[config.mk]
export PLATFORM = ihp-sg13g2
export DESIGN_NAME = xadc_sample_reader_flat
export DESIGN_NICKNAME = d
export VERILOG_FILES = /design/src/rtl/xadc_sample_reader_pkg.sv /design/src/rtl/xadc_sample_reader_if.sv /design/src/rtl/xadc_sample_reader_sample_averager.sv /design/src/rtl/xadc_sample_reader.sv /design/src/flat_wrapper.sv
export SDC_FILE = /design/constraint.sdc
export NUM_CORES = 1
export LEC_CHECK = 0
export BUFFER_PORTS_ARGS = -buffer_cell sg13g2_buf_2
export CAP_MARGIN = 20
export CORE_UTILIZATION = 30
export CTS_CLUSTER_SIZE = 6
export DETAILED_ROUTE_END_ITERATION = 8
export GPL_TIMING_DRIVEN = 0
export SLEW_MARGIN = 20
export SYNTH_ARGS = -nofsm -noshare
export SYNTH_HDL_FRONTEND = slang
export SYNTH_SLANG_ARGS = --single-unit
[constraint.sdc]
create_clock -name CLK -period 2.7 [get_ports CLK]
set_input_delay 0.27 -clock CLK [delete_from_list [all_inputs] [get_ports CLK]]
set_output_delay 0.27 -clock CLK [all_outputs]
set_load 0.01 [all_outputs]
[src/rtl/xadc_sample_reader_pkg.sv]
// Shared station package for the XADC temperature path.
// Holds the reader FSM state encoding, the XADC VAUX DRP addresses, the
// temperature thresholds shared with the material FSM, and a helper that
// extracts the 12-bit conversion result from a DRP read word.
package xadc_sample_reader_pkg;

  localparam int SAMPLE_W   = 12;
  localparam int DRP_ADDR_W = 7;
  localparam int DRP_DATA_W = 16;

  // Reader FSM states
  localparam logic [2:0] ST_IDLE    = 3'd0;
  localparam logic [2:0] ST_REQ     = 3'd1;
  localparam logic [2:0] ST_WAIT    = 3'd2;
  localparam logic [2:0] ST_ACC     = 3'd3;
  localparam logic [2:0] ST_PUBLISH = 3'd4;

  // XADC auxiliary-channel status register addresses
  localparam logic [DRP_ADDR_W-1:0] VAUX0_ADDR = 7'h10;
  localparam logic [DRP_ADDR_W-1:0] VAUX1_ADDR = 7'h11;
  localparam logic [DRP_ADDR_W-1:0] VAUX6_ADDR = 7'h16;  // thermistor input
  localparam logic [DRP_ADDR_W-1:0] VAUX7_ADDR = 7'h17;

  // Temperature thresholds shared with the station material FSM
  localparam logic [SAMPLE_W-1:0] THRESHOLD1 = 12'd1200;
  localparam logic [SAMPLE_W-1:0] THRESHOLD2 = 12'd1900;

  typedef logic [SAMPLE_W-1:0] sample_t;

  // The XADC left-justifies its 12-bit result in the 16-bit DRP word.
  function automatic sample_t drp_sample(input logic [DRP_DATA_W-1:0] drp_word);
    return drp_word[DRP_DATA_W-1:DRP_DATA_W-SAMPLE_W];
  endfunction

endpackage

[src/rtl/xadc_sample_reader_if.sv]
// Bus between the XADC primitive / station system and the sample reader.
// Signals:
//   eoc         end-of-conversion pulse from the XADC
//   den, dwe    DRP enable pulse / write enable (always 0)
//   daddr       DRP address
//   drdy        DRP read-data valid pulse
//   drp_do      DRP read data (XADC "do" port; sample in bits [15:4])
//   digitalTemp averaged temperature sample
//   ready       one-cycle pulse when digitalTemp updates
//   drpTimeout  one-cycle pulse when a DRP read is abandoned
// master = the reader, slave = XADC + consumer side.
interface xadc_sample_reader_if;
  import xadc_sample_reader_pkg::*;

  logic                  eoc;
  logic                  den;
  logic                  dwe;
  logic [DRP_ADDR_W-1:0] daddr;
  logic                  drdy;
  logic [DRP_DATA_W-1:0] drp_do;
  logic [SAMPLE_W-1:0]   digitalTemp;
  logic                  ready;
  logic                  drpTimeout;

  modport master (
    input  eoc, drdy, drp_do,
    output den, dwe, daddr, digitalTemp, ready, drpTimeout
  );

  modport slave (
    output eoc, drdy, drp_do,
    input  den, dwe, daddr, digitalTemp, ready, drpTimeout
  );

endinterface

[src/rtl/xadc_sample_reader_sample_averager.sv]
// sample_averager: sums 2^AVG_LOG2 consecutive samples and divides by shift.
// Ports:
//   CLK, RST  clock and synchronous active-high reset
//   add       add `sample` into the running window this cycle
//   sample    12-bit sample to add
//   done      high in the add cycle that completes the window
//   avg       window average including this cycle's sample (valid with done)
// The window restarts automatically on the completing add.
module sample_averager
  import xadc_sample_reader_pkg::*;
#(
  parameter int AVG_LOG2 = 2
) (
  input  logic                CLK,
  input  logic                RST,
  input  logic                add,
  input  logic [SAMPLE_W-1:0] sample,
  output logic                done,
  output logic [SAMPLE_W-1:0] avg
);

  // 2^AVG_LOG2 samples of at most 12'hFFF cannot exceed this width
  localparam int AW = SAMPLE_W + AVG_LOG2;
  localparam int CW = AVG_LOG2 + 1;
  localparam logic [CW-1:0] CNT_LAST = CW'((1 << AVG_LOG2) - 1);

  logic [AW-1:0] acc_q, acc_d, sum_s;
  logic [CW-1:0] cnt_q, cnt_d;

  // Running sum, completion detect and next accumulator/count
  always_comb begin
    sum_s = acc_q + AW'(sample);
    done  = add && (cnt_q == CNT_LAST);
    avg   = SAMPLE_W'(sum_s >> AVG_LOG2);
    acc_d = acc_q;
    cnt_d = cnt_q;
    if (add) begin
      if (cnt_q == CNT_LAST) begin
        acc_d = {AW{1'b0}};
        cnt_d = {CW{1'b0}};
      end else begin
        acc_d = sum_s;
        cnt_d = cnt_q + CW'(1);
      end
    end else begin
      acc_d = acc_q;
      cnt_d = cnt_q;
    end
  end

  // Accumulator and sample-count registers
  always_ff @(posedge CLK) begin
    if (RST) begin
      acc_q <= {AW{1'b0}};
      cnt_q <= {CW{1'b0}};
    end else begin
      acc_q <= acc_d;
      cnt_q <= cnt_d;
    end
  end

endmodule

[src/rtl/xadc_sample_reader.sv]
// xadc_sample_reader: on each XADC end-of-conversion, reads the configured
// VAUX channel over DRP, averages 2^AVG_LOG2 samples and publishes the
// average on digitalTemp with a one-cycle ready pulse.
// Ports:
//   CLK  system clock, rising edge
//   RST  synchronous active-high reset
//   bus  xadc_sample_reader_if.master (eoc, DRP handshake, results)
// An eoc arriving while a read is in flight is remembered (one deep) and
// starts the next read as soon as the FSM returns to IDLE.
module xadc_sample_reader
  import xadc_sample_reader_pkg::*;
#(
  parameter logic [DRP_ADDR_W-1:0] CHANNEL_ADDR = VAUX6_ADDR,
  parameter int                    AVG_LOG2     = 2,
  parameter int                    DRP_TIMEOUT  = 63
) (
  input  logic                 CLK,
  input  logic                 RST,
  xadc_sample_reader_if.master bus
);

  localparam int TW = $clog2(DRP_TIMEOUT + 2);
  localparam logic [TW-1:0] TO_LIM = TW'(DRP_TIMEOUT);

  logic [2:0]          state_q, state_d;
  logic                pending_q, pending_d;
  logic [TW-1:0]       wait_cnt_q, wait_cnt_d;
  logic [SAMPLE_W-1:0] sample_q, sample_d;
  logic                den_q, den_d;
  logic                timeout_q, timeout_d;
  logic                ready_q, ready_d;
  logic [SAMPLE_W-1:0] temp_q, temp_d;

  logic                add_s;
  logic                done_s;
  logic [SAMPLE_W-1:0] avg_s;

  sample_averager #(.AVG_LOG2(AVG_LOG2)) u_avg (
    .CLK    (CLK),
    .RST    (RST),
    .add    (add_s),
    .sample (sample_q),
    .done   (done_s),
    .avg    (avg_s)
  );

  // Read FSM, DRP wait counter and pending-request flag
  always_comb begin
    state_d    = state_q;
    pending_d  = pending_q;
    wait_cnt_d = wait_cnt_q;
    sample_d   = sample_q;
    temp_d     = temp_q;
    add_s      = 1'b0;
    timeout_d  = 1'b0;
    ready_d    = 1'b0;
    case (state_q)
      ST_IDLE: begin
        if (bus.eoc || pending_q) begin
          state_d = ST_REQ;
        end else begin
          state_d = ST_IDLE;
        end
      end
      ST_REQ: begin
        pending_d  = 1'b0;
        // counts cycles since den, so the limit compare matches DRP_TIMEOUT
        wait_cnt_d = TW'(1);
        state_d    = ST_WAIT;
      end
      ST_WAIT: begin
        // drdy has priority over a timeout in the same cycle
        if (bus.drdy) begin
          sample_d = drp_sample(bus.drp_do);
          state_d  = ST_ACC;
        end else if (wait_cnt_q == TO_LIM) begin
          timeout_d = 1'b1;
          state_d   = ST_IDLE;
        end else begin
          wait_cnt_d = wait_cnt_q + TW'(1);
        end
      end
      ST_ACC: begin
        add_s = 1'b1;
        // the averager clears itself on the completing add, so the
        // average is registered here and appears during PUBLISH
        if (done_s) begin
          temp_d  = avg_s;
          ready_d = 1'b1;
          state_d = ST_PUBLISH;
        end else begin
          state_d = ST_IDLE;
        end
      end
      ST_PUBLISH: begin
        state_d = ST_IDLE;
      end
      default: begin
        state_d = ST_IDLE;
      end
    endcase
    // a new eoc outside IDLE wins over the clear in REQ
    if (bus.eoc && (state_q != ST_IDLE)) begin
      pending_d = 1'b1;
    end else begin
      pending_d = pending_d;
    end
    den_d = (state_d == ST_REQ);
  end

  // State and registered-output flops
  always_ff @(posedge CLK) begin
    if (RST) begin
      state_q    <= ST_IDLE;
      pending_q  <= 1'b0;
      wait_cnt_q <= {TW{1'b0}};
      sample_q   <= {SAMPLE_W{1'b0}};
      den_q      <= 1'b0;
      timeout_q  <= 1'b0;
      ready_q    <= 1'b0;
      temp_q     <= {SAMPLE_W{1'b0}};
    end else begin
      state_q    <= state_d;
      pending_q  <= pending_d;
      wait_cnt_q <= wait_cnt_d;
      sample_q   <= sample_d;
      den_q      <= den_d;
      timeout_q  <= timeout_d;
      ready_q    <= ready_d;
      temp_q     <= temp_d;
    end
  end

  assign bus.den         = den_q;
  assign bus.dwe         = 1'b0;
  assign bus.daddr       = CHANNEL_ADDR;
  assign bus.digitalTemp = temp_q;
  assign bus.ready       = ready_q;
  assign bus.drpTimeout  = timeout_q;

endmodule

[src/flat_wrapper.sv]
// flat-port wrapper written by rule: the top's interface ports become plain ports
module xadc_sample_reader_flat import xadc_sample_reader_pkg::*;
#(
  parameter logic [DRP_ADDR_W-1:0] CHANNEL_ADDR = VAUX6_ADDR,
  parameter int                    AVG_LOG2     = 2,
  parameter int                    DRP_TIMEOUT  = 63
)
  (CLK, RST, bus_eoc, bus_drdy, bus_drp_do, bus_den, bus_dwe, bus_daddr, bus_digitalTemp, bus_ready, bus_drpTimeout);
  xadc_sample_reader_if bus_i ();
  input  logic CLK;
  input  logic RST;
  input wire logic [$bits(bus_i.eoc)-1:0] bus_eoc;
  input wire logic [$bits(bus_i.drdy)-1:0] bus_drdy;
  input wire logic [$bits(bus_i.drp_do)-1:0] bus_drp_do;
  output wire logic [$bits(bus_i.den)-1:0] bus_den;
  output wire logic [$bits(bus_i.dwe)-1:0] bus_dwe;
  output wire logic [$bits(bus_i.daddr)-1:0] bus_daddr;
  output wire logic [$bits(bus_i.digitalTemp)-1:0] bus_digitalTemp;
  output wire logic [$bits(bus_i.ready)-1:0] bus_ready;
  output wire logic [$bits(bus_i.drpTimeout)-1:0] bus_drpTimeout;
  assign bus_i.eoc = bus_eoc;
  assign bus_i.drdy = bus_drdy;
  assign bus_i.drp_do = bus_drp_do;
  assign bus_den = bus_i.den;
  assign bus_dwe = bus_i.dwe;
  assign bus_daddr = bus_i.daddr;
  assign bus_digitalTemp = bus_i.digitalTemp;
  assign bus_ready = bus_i.ready;
  assign bus_drpTimeout = bus_i.drpTimeout;
  xadc_sample_reader #(.CHANNEL_ADDR(CHANNEL_ADDR), .AVG_LOG2(AVG_LOG2), .DRP_TIMEOUT(DRP_TIMEOUT)) u_core (.CLK(CLK), .RST(RST), .bus(bus_i));
endmodule
==> results of run 1 <==
-- sequential cells by signal (all words and copies together) (netlist names) --
name	flops
u_core.bus.digitalTemp	12
u_core.u_avg.cnt_q	3
u_core.bus.den	1
u_core.u_avg.acc_q	14
u_core.state_q	3
u_core.sample_q	12
u_core.pending_q	1
u_core.wait_cnt_q	7
u_core.bus.ready	1
u_core.bus.drpTimeout	1
-- final cells by class --
| type | count | share of cell area [%] |
|---|---|---|
| flip-flops and latches | 55 | 41.2 |
| multi-input cells | 282 | 41.0 |
| tie cells | 63 | 6.99 |
| repair buffers | 39 | 5.13 |
| plain buffers | 19 | 2.25 |
| clock buffers | 9 | 2.00 |
| inverters | 17 | 1.41 |
| clock inverters | 1 | 0.0832 |
-- worst max-delay path by stage --
stage                                     endpoint                               start  slack (ns)
2_1_floorplan  u_core.u_avg.acc_q[10]$_SDFFE_PP0P_  u_core.u_avg.acc_q[0]$_SDFFE_PP0P_        1.25
3_3_place_gp   u_core.u_avg.acc_q[10]$_SDFFE_PP0P_     u_core.sample_q[0]$_SDFFE_PP0P_        1.07
3_5_place_dp   u_core.u_avg.acc_q[10]$_SDFFE_PP0P_     u_core.sample_q[1]$_SDFFE_PP0P_        1.02
4_1_cts        u_core.u_avg.acc_q[10]$_SDFFE_PP0P_     u_core.sample_q[1]$_SDFFE_PP0P_         1.0
5_1_grt        u_core.u_avg.acc_q[12]$_SDFFE_PP0P_     u_core.sample_q[1]$_SDFFE_PP0P_        0.82
6_report       u_core.u_avg.acc_q[10]$_SDFFE_PP0P_     u_core.sample_q[1]$_SDFFE_PP0P_        0.99
-- metal layers --
| layer | track usage [%] | vias to the layer above |
|---|---|---|
| Metal1 | - | 1475 |
| Metal2 | 12.5 | 1163 |
| Metal3 | 7.70 | 39 |
| Metal4 | 0 | 2 |
| Metal5 | 0 | - |
-- cells by family after synthesis --
logic type,count (synthesis)
buf+inv,36
compound gates,88
simple gates,173
other cells,2
xor+xnor,20
flops,55
mux,1
-- cells in the mapped netlist, types with 3 or more instances --
cell and count:
or2_1 5, nor3_1 13, a221oi_1 7, inv_1 17, nand2b_1 10, nor2_1 40
o21ai_1 24, nand2_1 57, nand3_1 12, buf_1 17, nor2b_1 4, nand3b_1 4
and2_1 11, xor2_1 4, dfrbpq_1 55, nor4_1 3, nand4_1 5, a22oi_1 7
xnor2_1 16, a21oi_1 34, a21o_1 16
-- power by group --
part,internal [µW],total [µW],switching [µW]
clock,124,294,169
combinational,36.5,100,63.8
sequential,1120,1130,12.6
total,1280,1530,246
-- per-stage QoR --
| step | worst slack, ns | util, % | hold WS [ns] | cells | instance area [µm²] |
|---|---|---|---|---|---|
| finish | 0.989 | 36.3 | 0.200 | 485 | 6540 |
| global route | 0.825 | 36.3 | 0.174 | 485 | 6540 |
| CTS | 0.997 | 36.3 | 0.184 | 485 | 6540 |
| detailed placement | 1.02 | 35.5 | 0.275 | 475 | 6410 |
| global placement | 1.07 | 35.1 | 0.268 | 465 | 6330 |
| floorplan | 1.25 | - | 0.248 | 436 | 6070 |
-- critical path: stages, from the launching register on --
cell	delay, ns
dfrbpq_1	0.23
a22oi_1	0.13
or4_1	0.27
nand4_1	0.07
nand3_1	0.17
a221oi_1	0.26
xnor2_1	0.21
a21o_1	0.16
a21o_1	0.10
==> impl_metrics.toml, run 1 <==
[timing]
maxSlewHeadroom_pct = 86.9
fmax_ghz = 0.584
period_share_pct = 63.4
layout_min_cycle_time_ns = 1.71
slew_viol_final = 0
setup_viol = 0
rsz0062_at_grt = "false"
fin_setup_tns_ns = 0
fanout_violations = 0
hold_violations = 0
clock-skew-final_ns = 0.00671
worst_pin_slew_ns = 0.328

[die]
core_um2 = 18000
start_util_pct = 31.2
taps = 0
dieHeight_um = 172
ios = 43
dieArea_um2 = 29600
num_rows = 35
die_width_um = 172

[cells_and_area]
diodes = 0
most-common-layout-cells = "58 x tiehi, 57 x nand2_1, 55 x dfrbpq_1"
seq_area_um2 = 2690
nNetsFinal = 506
layout_commonest_cell = "tiehi"
drive_gt1_share_pct = 8.66
nFillCells = 1195
multiInputGateArea_um2 = 2680
syn_to_final_growth_pct = 16.2

[synth]
synth.distinct_cells = 32
synthTopCellsByArea = "dfrbpq_1 48%, nand2_1 7.4%, a21oi_1 5.5%"
synthCells = 375
yosys_warnings = 1
synth_xor_area_share_pct = 5.16
synth_compound_area_share_pct = 16.1
synth_seq_cells = 55
synth.largest_area_cell = "dfrbpq_1"
ys.flop_type = "dfrbpq_1"
synth-simple-area-share_pct = 26.0
syn_area_um2 = 5630
avgSynthCellArea_um2 = 15.0
synth.mux.area_fraction_pct = 0.322
synth_comb_area_leader = "simple AND/OR/NAND/NOR gates"
synth_top_area_share_pct = 47.9
ys_seq_area_share_pct = 47.9

[drt]
wl_mm = 10.3
route.metal3.wl_mm = 4.59
ant_nets = 0
drtPass1Iterations = 4
wire_per_inst_um = 21.3
wl_metal2_mm = 5.61
wl_metal4_um = 121
drc_errors = 0
dr_total_vias = 2679
drtIter0Drc = 95
viasPerCell = 5.52
top_layer = "Metal5"

[global_routing]
grt_use_total_pct = 4.92
overflow = 0
antenna_found_initial = 0
grt_pass1_wl_mm = 16.5
grt_pass1_vias = 2657
grt_start_max_net_pins = 9

[clock_network]
cts_made_buffers = 9
cts_tree = "done"
cts-htree-levels = 3
clock_latency_ns = 0.24
post_cts_resized = 0
clock_sinks = 55
clk_pin_slew_worst_paths_ns = 0.05
cts_buffer_depth = 2
ctsHoldBuffers = 0
cts_setup_buffers = 0
clockRootBuffer = "buf_4"

[run]
drv_cap = 0

[setup_path]
end_kind = "flop"
r2r_slack_ns = 0.99
crit_arrival_ns = 1.84
worstPathRequired_ns = 2.82
start_kind = "flop"
crit_type = "reg -> reg"
timing.rr.end = "u_core.u_avg.acc_q[10]$_SDFFE_PP0P_"
worstPathMaxFanout = 5
reg2reg_depth = 8
r2r_start = "u_core.sample_q[1]$_SDFFE_PP0P_"

[placed_design]
port_buffers = 29
post-dp-hpwl_mm = 8.19
gp_congestion = 0.477

[power_and_ir_drop]
ir_drop_v = 0.00341
cellPowerDensity_nw_per_um2 = 233
p_leak_uw = 0.731
p_total_uw = 1530

[min_path]
hold_path_depth = 3
hold-path-endpoint = "u_core.sample_q[9]$_SDFFE_PP0P_"
hp-start = "bus_drp_do[13]"
hold_class = "in -> reg"

[outcome]
status = "completed"
(Power assumes the default switching activity.)
==> inputs of run 2 (changes only) <==
Clock period 2.7 ns to 1.7 ns, I/O delays scaled along.
==> run 2 against run 1 <==
Against the previous run: clock skew up 0.00051 ns; cell count rose by 2.7%; clock power up 59%; critical path depth increased by 2; largest cell class is now multi-input combinational cells.
==> impl_metrics.toml, run 2 (synthesized netlist as in run 1, its figures left out) <==
[min_path]
hp-start = "bus_drp_do[13]"
hold_path_depth = 3
hold-path-endpoint = "u_core.sample_q[9]$_SDFFE_PP0P_"
hold_class = "in -> reg"

[clock_network]
clockRootBuffer = "buf_4"
clock_latency_ns = 0.24
clk_pin_slew_worst_paths_ns = 0.05
cts_made_buffers = 9
cts_buffer_depth = 2
ctsHoldBuffers = 0
cts-htree-levels = 3
cts_tree = "done"
clock_sinks = 55

[setup_path]
start_kind = "flop"
worstPathRequired_ns = 1.83
cp_common_cell = "a221oi_1"
crit_type = "reg -> reg"
r2r_slack_ns = 0.11
cpMaxStageDelayCell = "dfrbpq_1"
end_kind = "flop"
path_cells = "or2_1, a21oi_2, nor4_2, a221oi_1, buf_2, a221oi_1, xnor2_1, buf_1, nor3_1, a21o_1"
crit_arrival_ns = 1.72
timing.rr.end = "u_core.u_avg.acc_q[10]$_SDFFE_PP0P_"
cp_slowest_stage_delay_ns = 0.25
reg2reg_depth = 10
r2r_start = "u_core.u_avg.acc_q[5]$_SDFFE_PP0P_"
worstPathMaxFanout = 7

[die]
taps = 0
num_rows = 35
core_um2 = 18000
dieArea_um2 = 29600
ios = 43
die_width_um = 172
start_util_pct = 31.2
dieHeight_um = 172

[cells_and_area]
most-common-layout-cells = "58 x tiehi, 56 x nand2_1, 52 x dfrbpq_1"
layout_commonest_cell = "tiehi"
top_register = "u_core.u_avg.acc_q"
nNetsFinal = 519
diodes = 0
nFillCells = 1190
largest_reg_flops = 14
syn_to_final_growth_pct = 18.4
drive_gt1_share_pct = 10.0

[global_routing]
grt_start_max_net_pins = 9
use_metal2_pct = 12.5
grt_pass1_wl_mm = 16.5
metal4_usage_pct = 0
antenna_found_initial = 0
grt_use_total_pct = 4.92
grt_pass1_vias = 2657
overflow = 0
grtUsagemetal3_pct = 7.70
busiest_layer = "Metal2"

[placed_design]
gp_congestion = 0.477
dp_slack_ns = 0.0233
port_buffers = 29
post-dp-hpwl_mm = 8.19

[timing]
fmax_ghz = 0.628
setup_slack_ns = 0.107
slew_viol_final = 0
clock-skew-final_ns = 0.00722
maxSlewHeadroom_pct = 87.0
hold_violations = 0
period_share_pct = 93.7
layout_min_cycle_time_ns = 1.59
fin_setup_tns_ns = 0
setup_viol = 0
worst_pin_slew_ns = 0.325
fanout_violations = 0

[drt]
wl_mm = 10.5
dr_total_vias = 2750
route.metal3.wl_mm = 4.67
ant_nets = 0
wl_metal2_mm = 5.63
drc_errors = 0
drtIter0Drc = 89
viasPerCell = 5.52
wl_metal4_um = 205
drtPass1Iterations = 4
wire_per_inst_um = 21.1

[power_and_ir_drop]
ir_drop_v = 0.00460
power_switching_uw = 393
internal_power_uw = 2040
combPwrFrac_pct = 6.7
cellPowerDensity_nw_per_um2 = 365
seqPwrFrac_pct = 74.1
p_sw_share_pct = 16.1
p_leak_uw = 0.723
power_frac_clock_pct = 19.2

[run]
drv_cap = 0

[outcome]
status = "completed"
==> run 2: cell types whose count changed in the layout (fill, tap and decap cells not counted), sizes merged <==
cell | previous run | this run
buf | 67 | 80
==> run 2: timing repair <==
action / 4_1_cts / 5_1_grt
gates resized for setup: 0 / 7
setup buffers: 0 / 13
pin swaps: 2 / 7
setup endpoints to repair: 1 / 16
==> run 2: power groups by stage <==
stage,logic [µW],registers (µW),clock network [µW]
after floorplan,111,1820,0
after CTS,159,1800,489
final,164,1800,466
after detailed placement,158,1830,0
after global placement,149,1820,0
after global routing,185,1800,529
==> run 2: worst max-delay path by stage <==
stage | from | to | slack (ns)
2_1_floorplan | u_core.u_avg.acc_q[0]$_SDFFE_PP0P_ | u_core.u_avg.acc_q[10]$_SDFFE_PP0P_ | 0.25
3_3_place_gp | u_core.sample_q[0]$_SDFFE_PP0P_ | u_core.u_avg.acc_q[10]$_SDFFE_PP0P_ | 0.07
3_5_place_dp | u_core.sample_q[1]$_SDFFE_PP0P_ | u_core.u_avg.acc_q[10]$_SDFFE_PP0P_ | 0.02
4_1_cts | u_core.sample_q[1]$_SDFFE_PP0P_ | u_core.u_avg.acc_q[10]$_SDFFE_PP0P_ | 0.009
5_1_grt | u_core.u_avg.acc_q[0]$_SDFFE_PP0P_ | u_core.u_avg.acc_q[10]$_SDFFE_PP0P_ | -0.02
6_report | u_core.u_avg.acc_q[5]$_SDFFE_PP0P_ | u_core.u_avg.acc_q[10]$_SDFFE_PP0P_ | 0.11
==> run 2: per-stage QoR <==
| step | util (%) | hold WS, ns | instance area (µm²) | total power [µW] | cells |
|---|---|---|---|---|---|
| detailed placement | 35.5 | 0.275 | 6410 | 1980 | 475 |
| floorplan | - | 0.231 | 6070 | 1930 | 436 |
| finish | 37.0 | 0.100 | 6670 | 2430 | 498 |
| global route | 37.0 | 0.0737 | 6670 | 2510 | 498 |
| global placement | 35.1 | 0.268 | 6330 | 1970 | 465 |
| CTS | 36.3 | 0.0844 | 6540 | 2450 | 485 |
==> run 2: critical path: cells and delay by family, from the launching register on <==
family                    cells  cell delay, ns
and+or+nand+nor               3            0.30
AOI/OAI and AO/OA             4            0.49
buffers and inverters         2            0.24
xor gates and xnor gates      1            0.21
DFF                           1            0.25
==> run 2: area by class of cell <==
cell class | instances | area (µm²) | area share [%]
Clock inverter | 1 | 5.44 | 0.0817
Clock buffer | 9 | 131 | 1.96
Timing Repair Buffer | 52 | 432 | 6.48
Buffer | 19 | 147 | 2.20
Multi-Input combinational cell | 282 | 2700 | 40.5
Sequential cell | 55 | 2700 | 40.5
Inverter | 17 | 92.5 | 1.39
Tie cell | 63 | 457 | 6.86
==> run 2: layer usage <==
| layer | vias to the layer above | share of wire (%) |
|---|---|---|
| Metal1 | 1505 | - |
| Metal2 | 1195 | 54 |
| Metal3 | 50 | 44 |
| Metal4 | 0 | 2.0 |
| Metal5 | - | 0 |
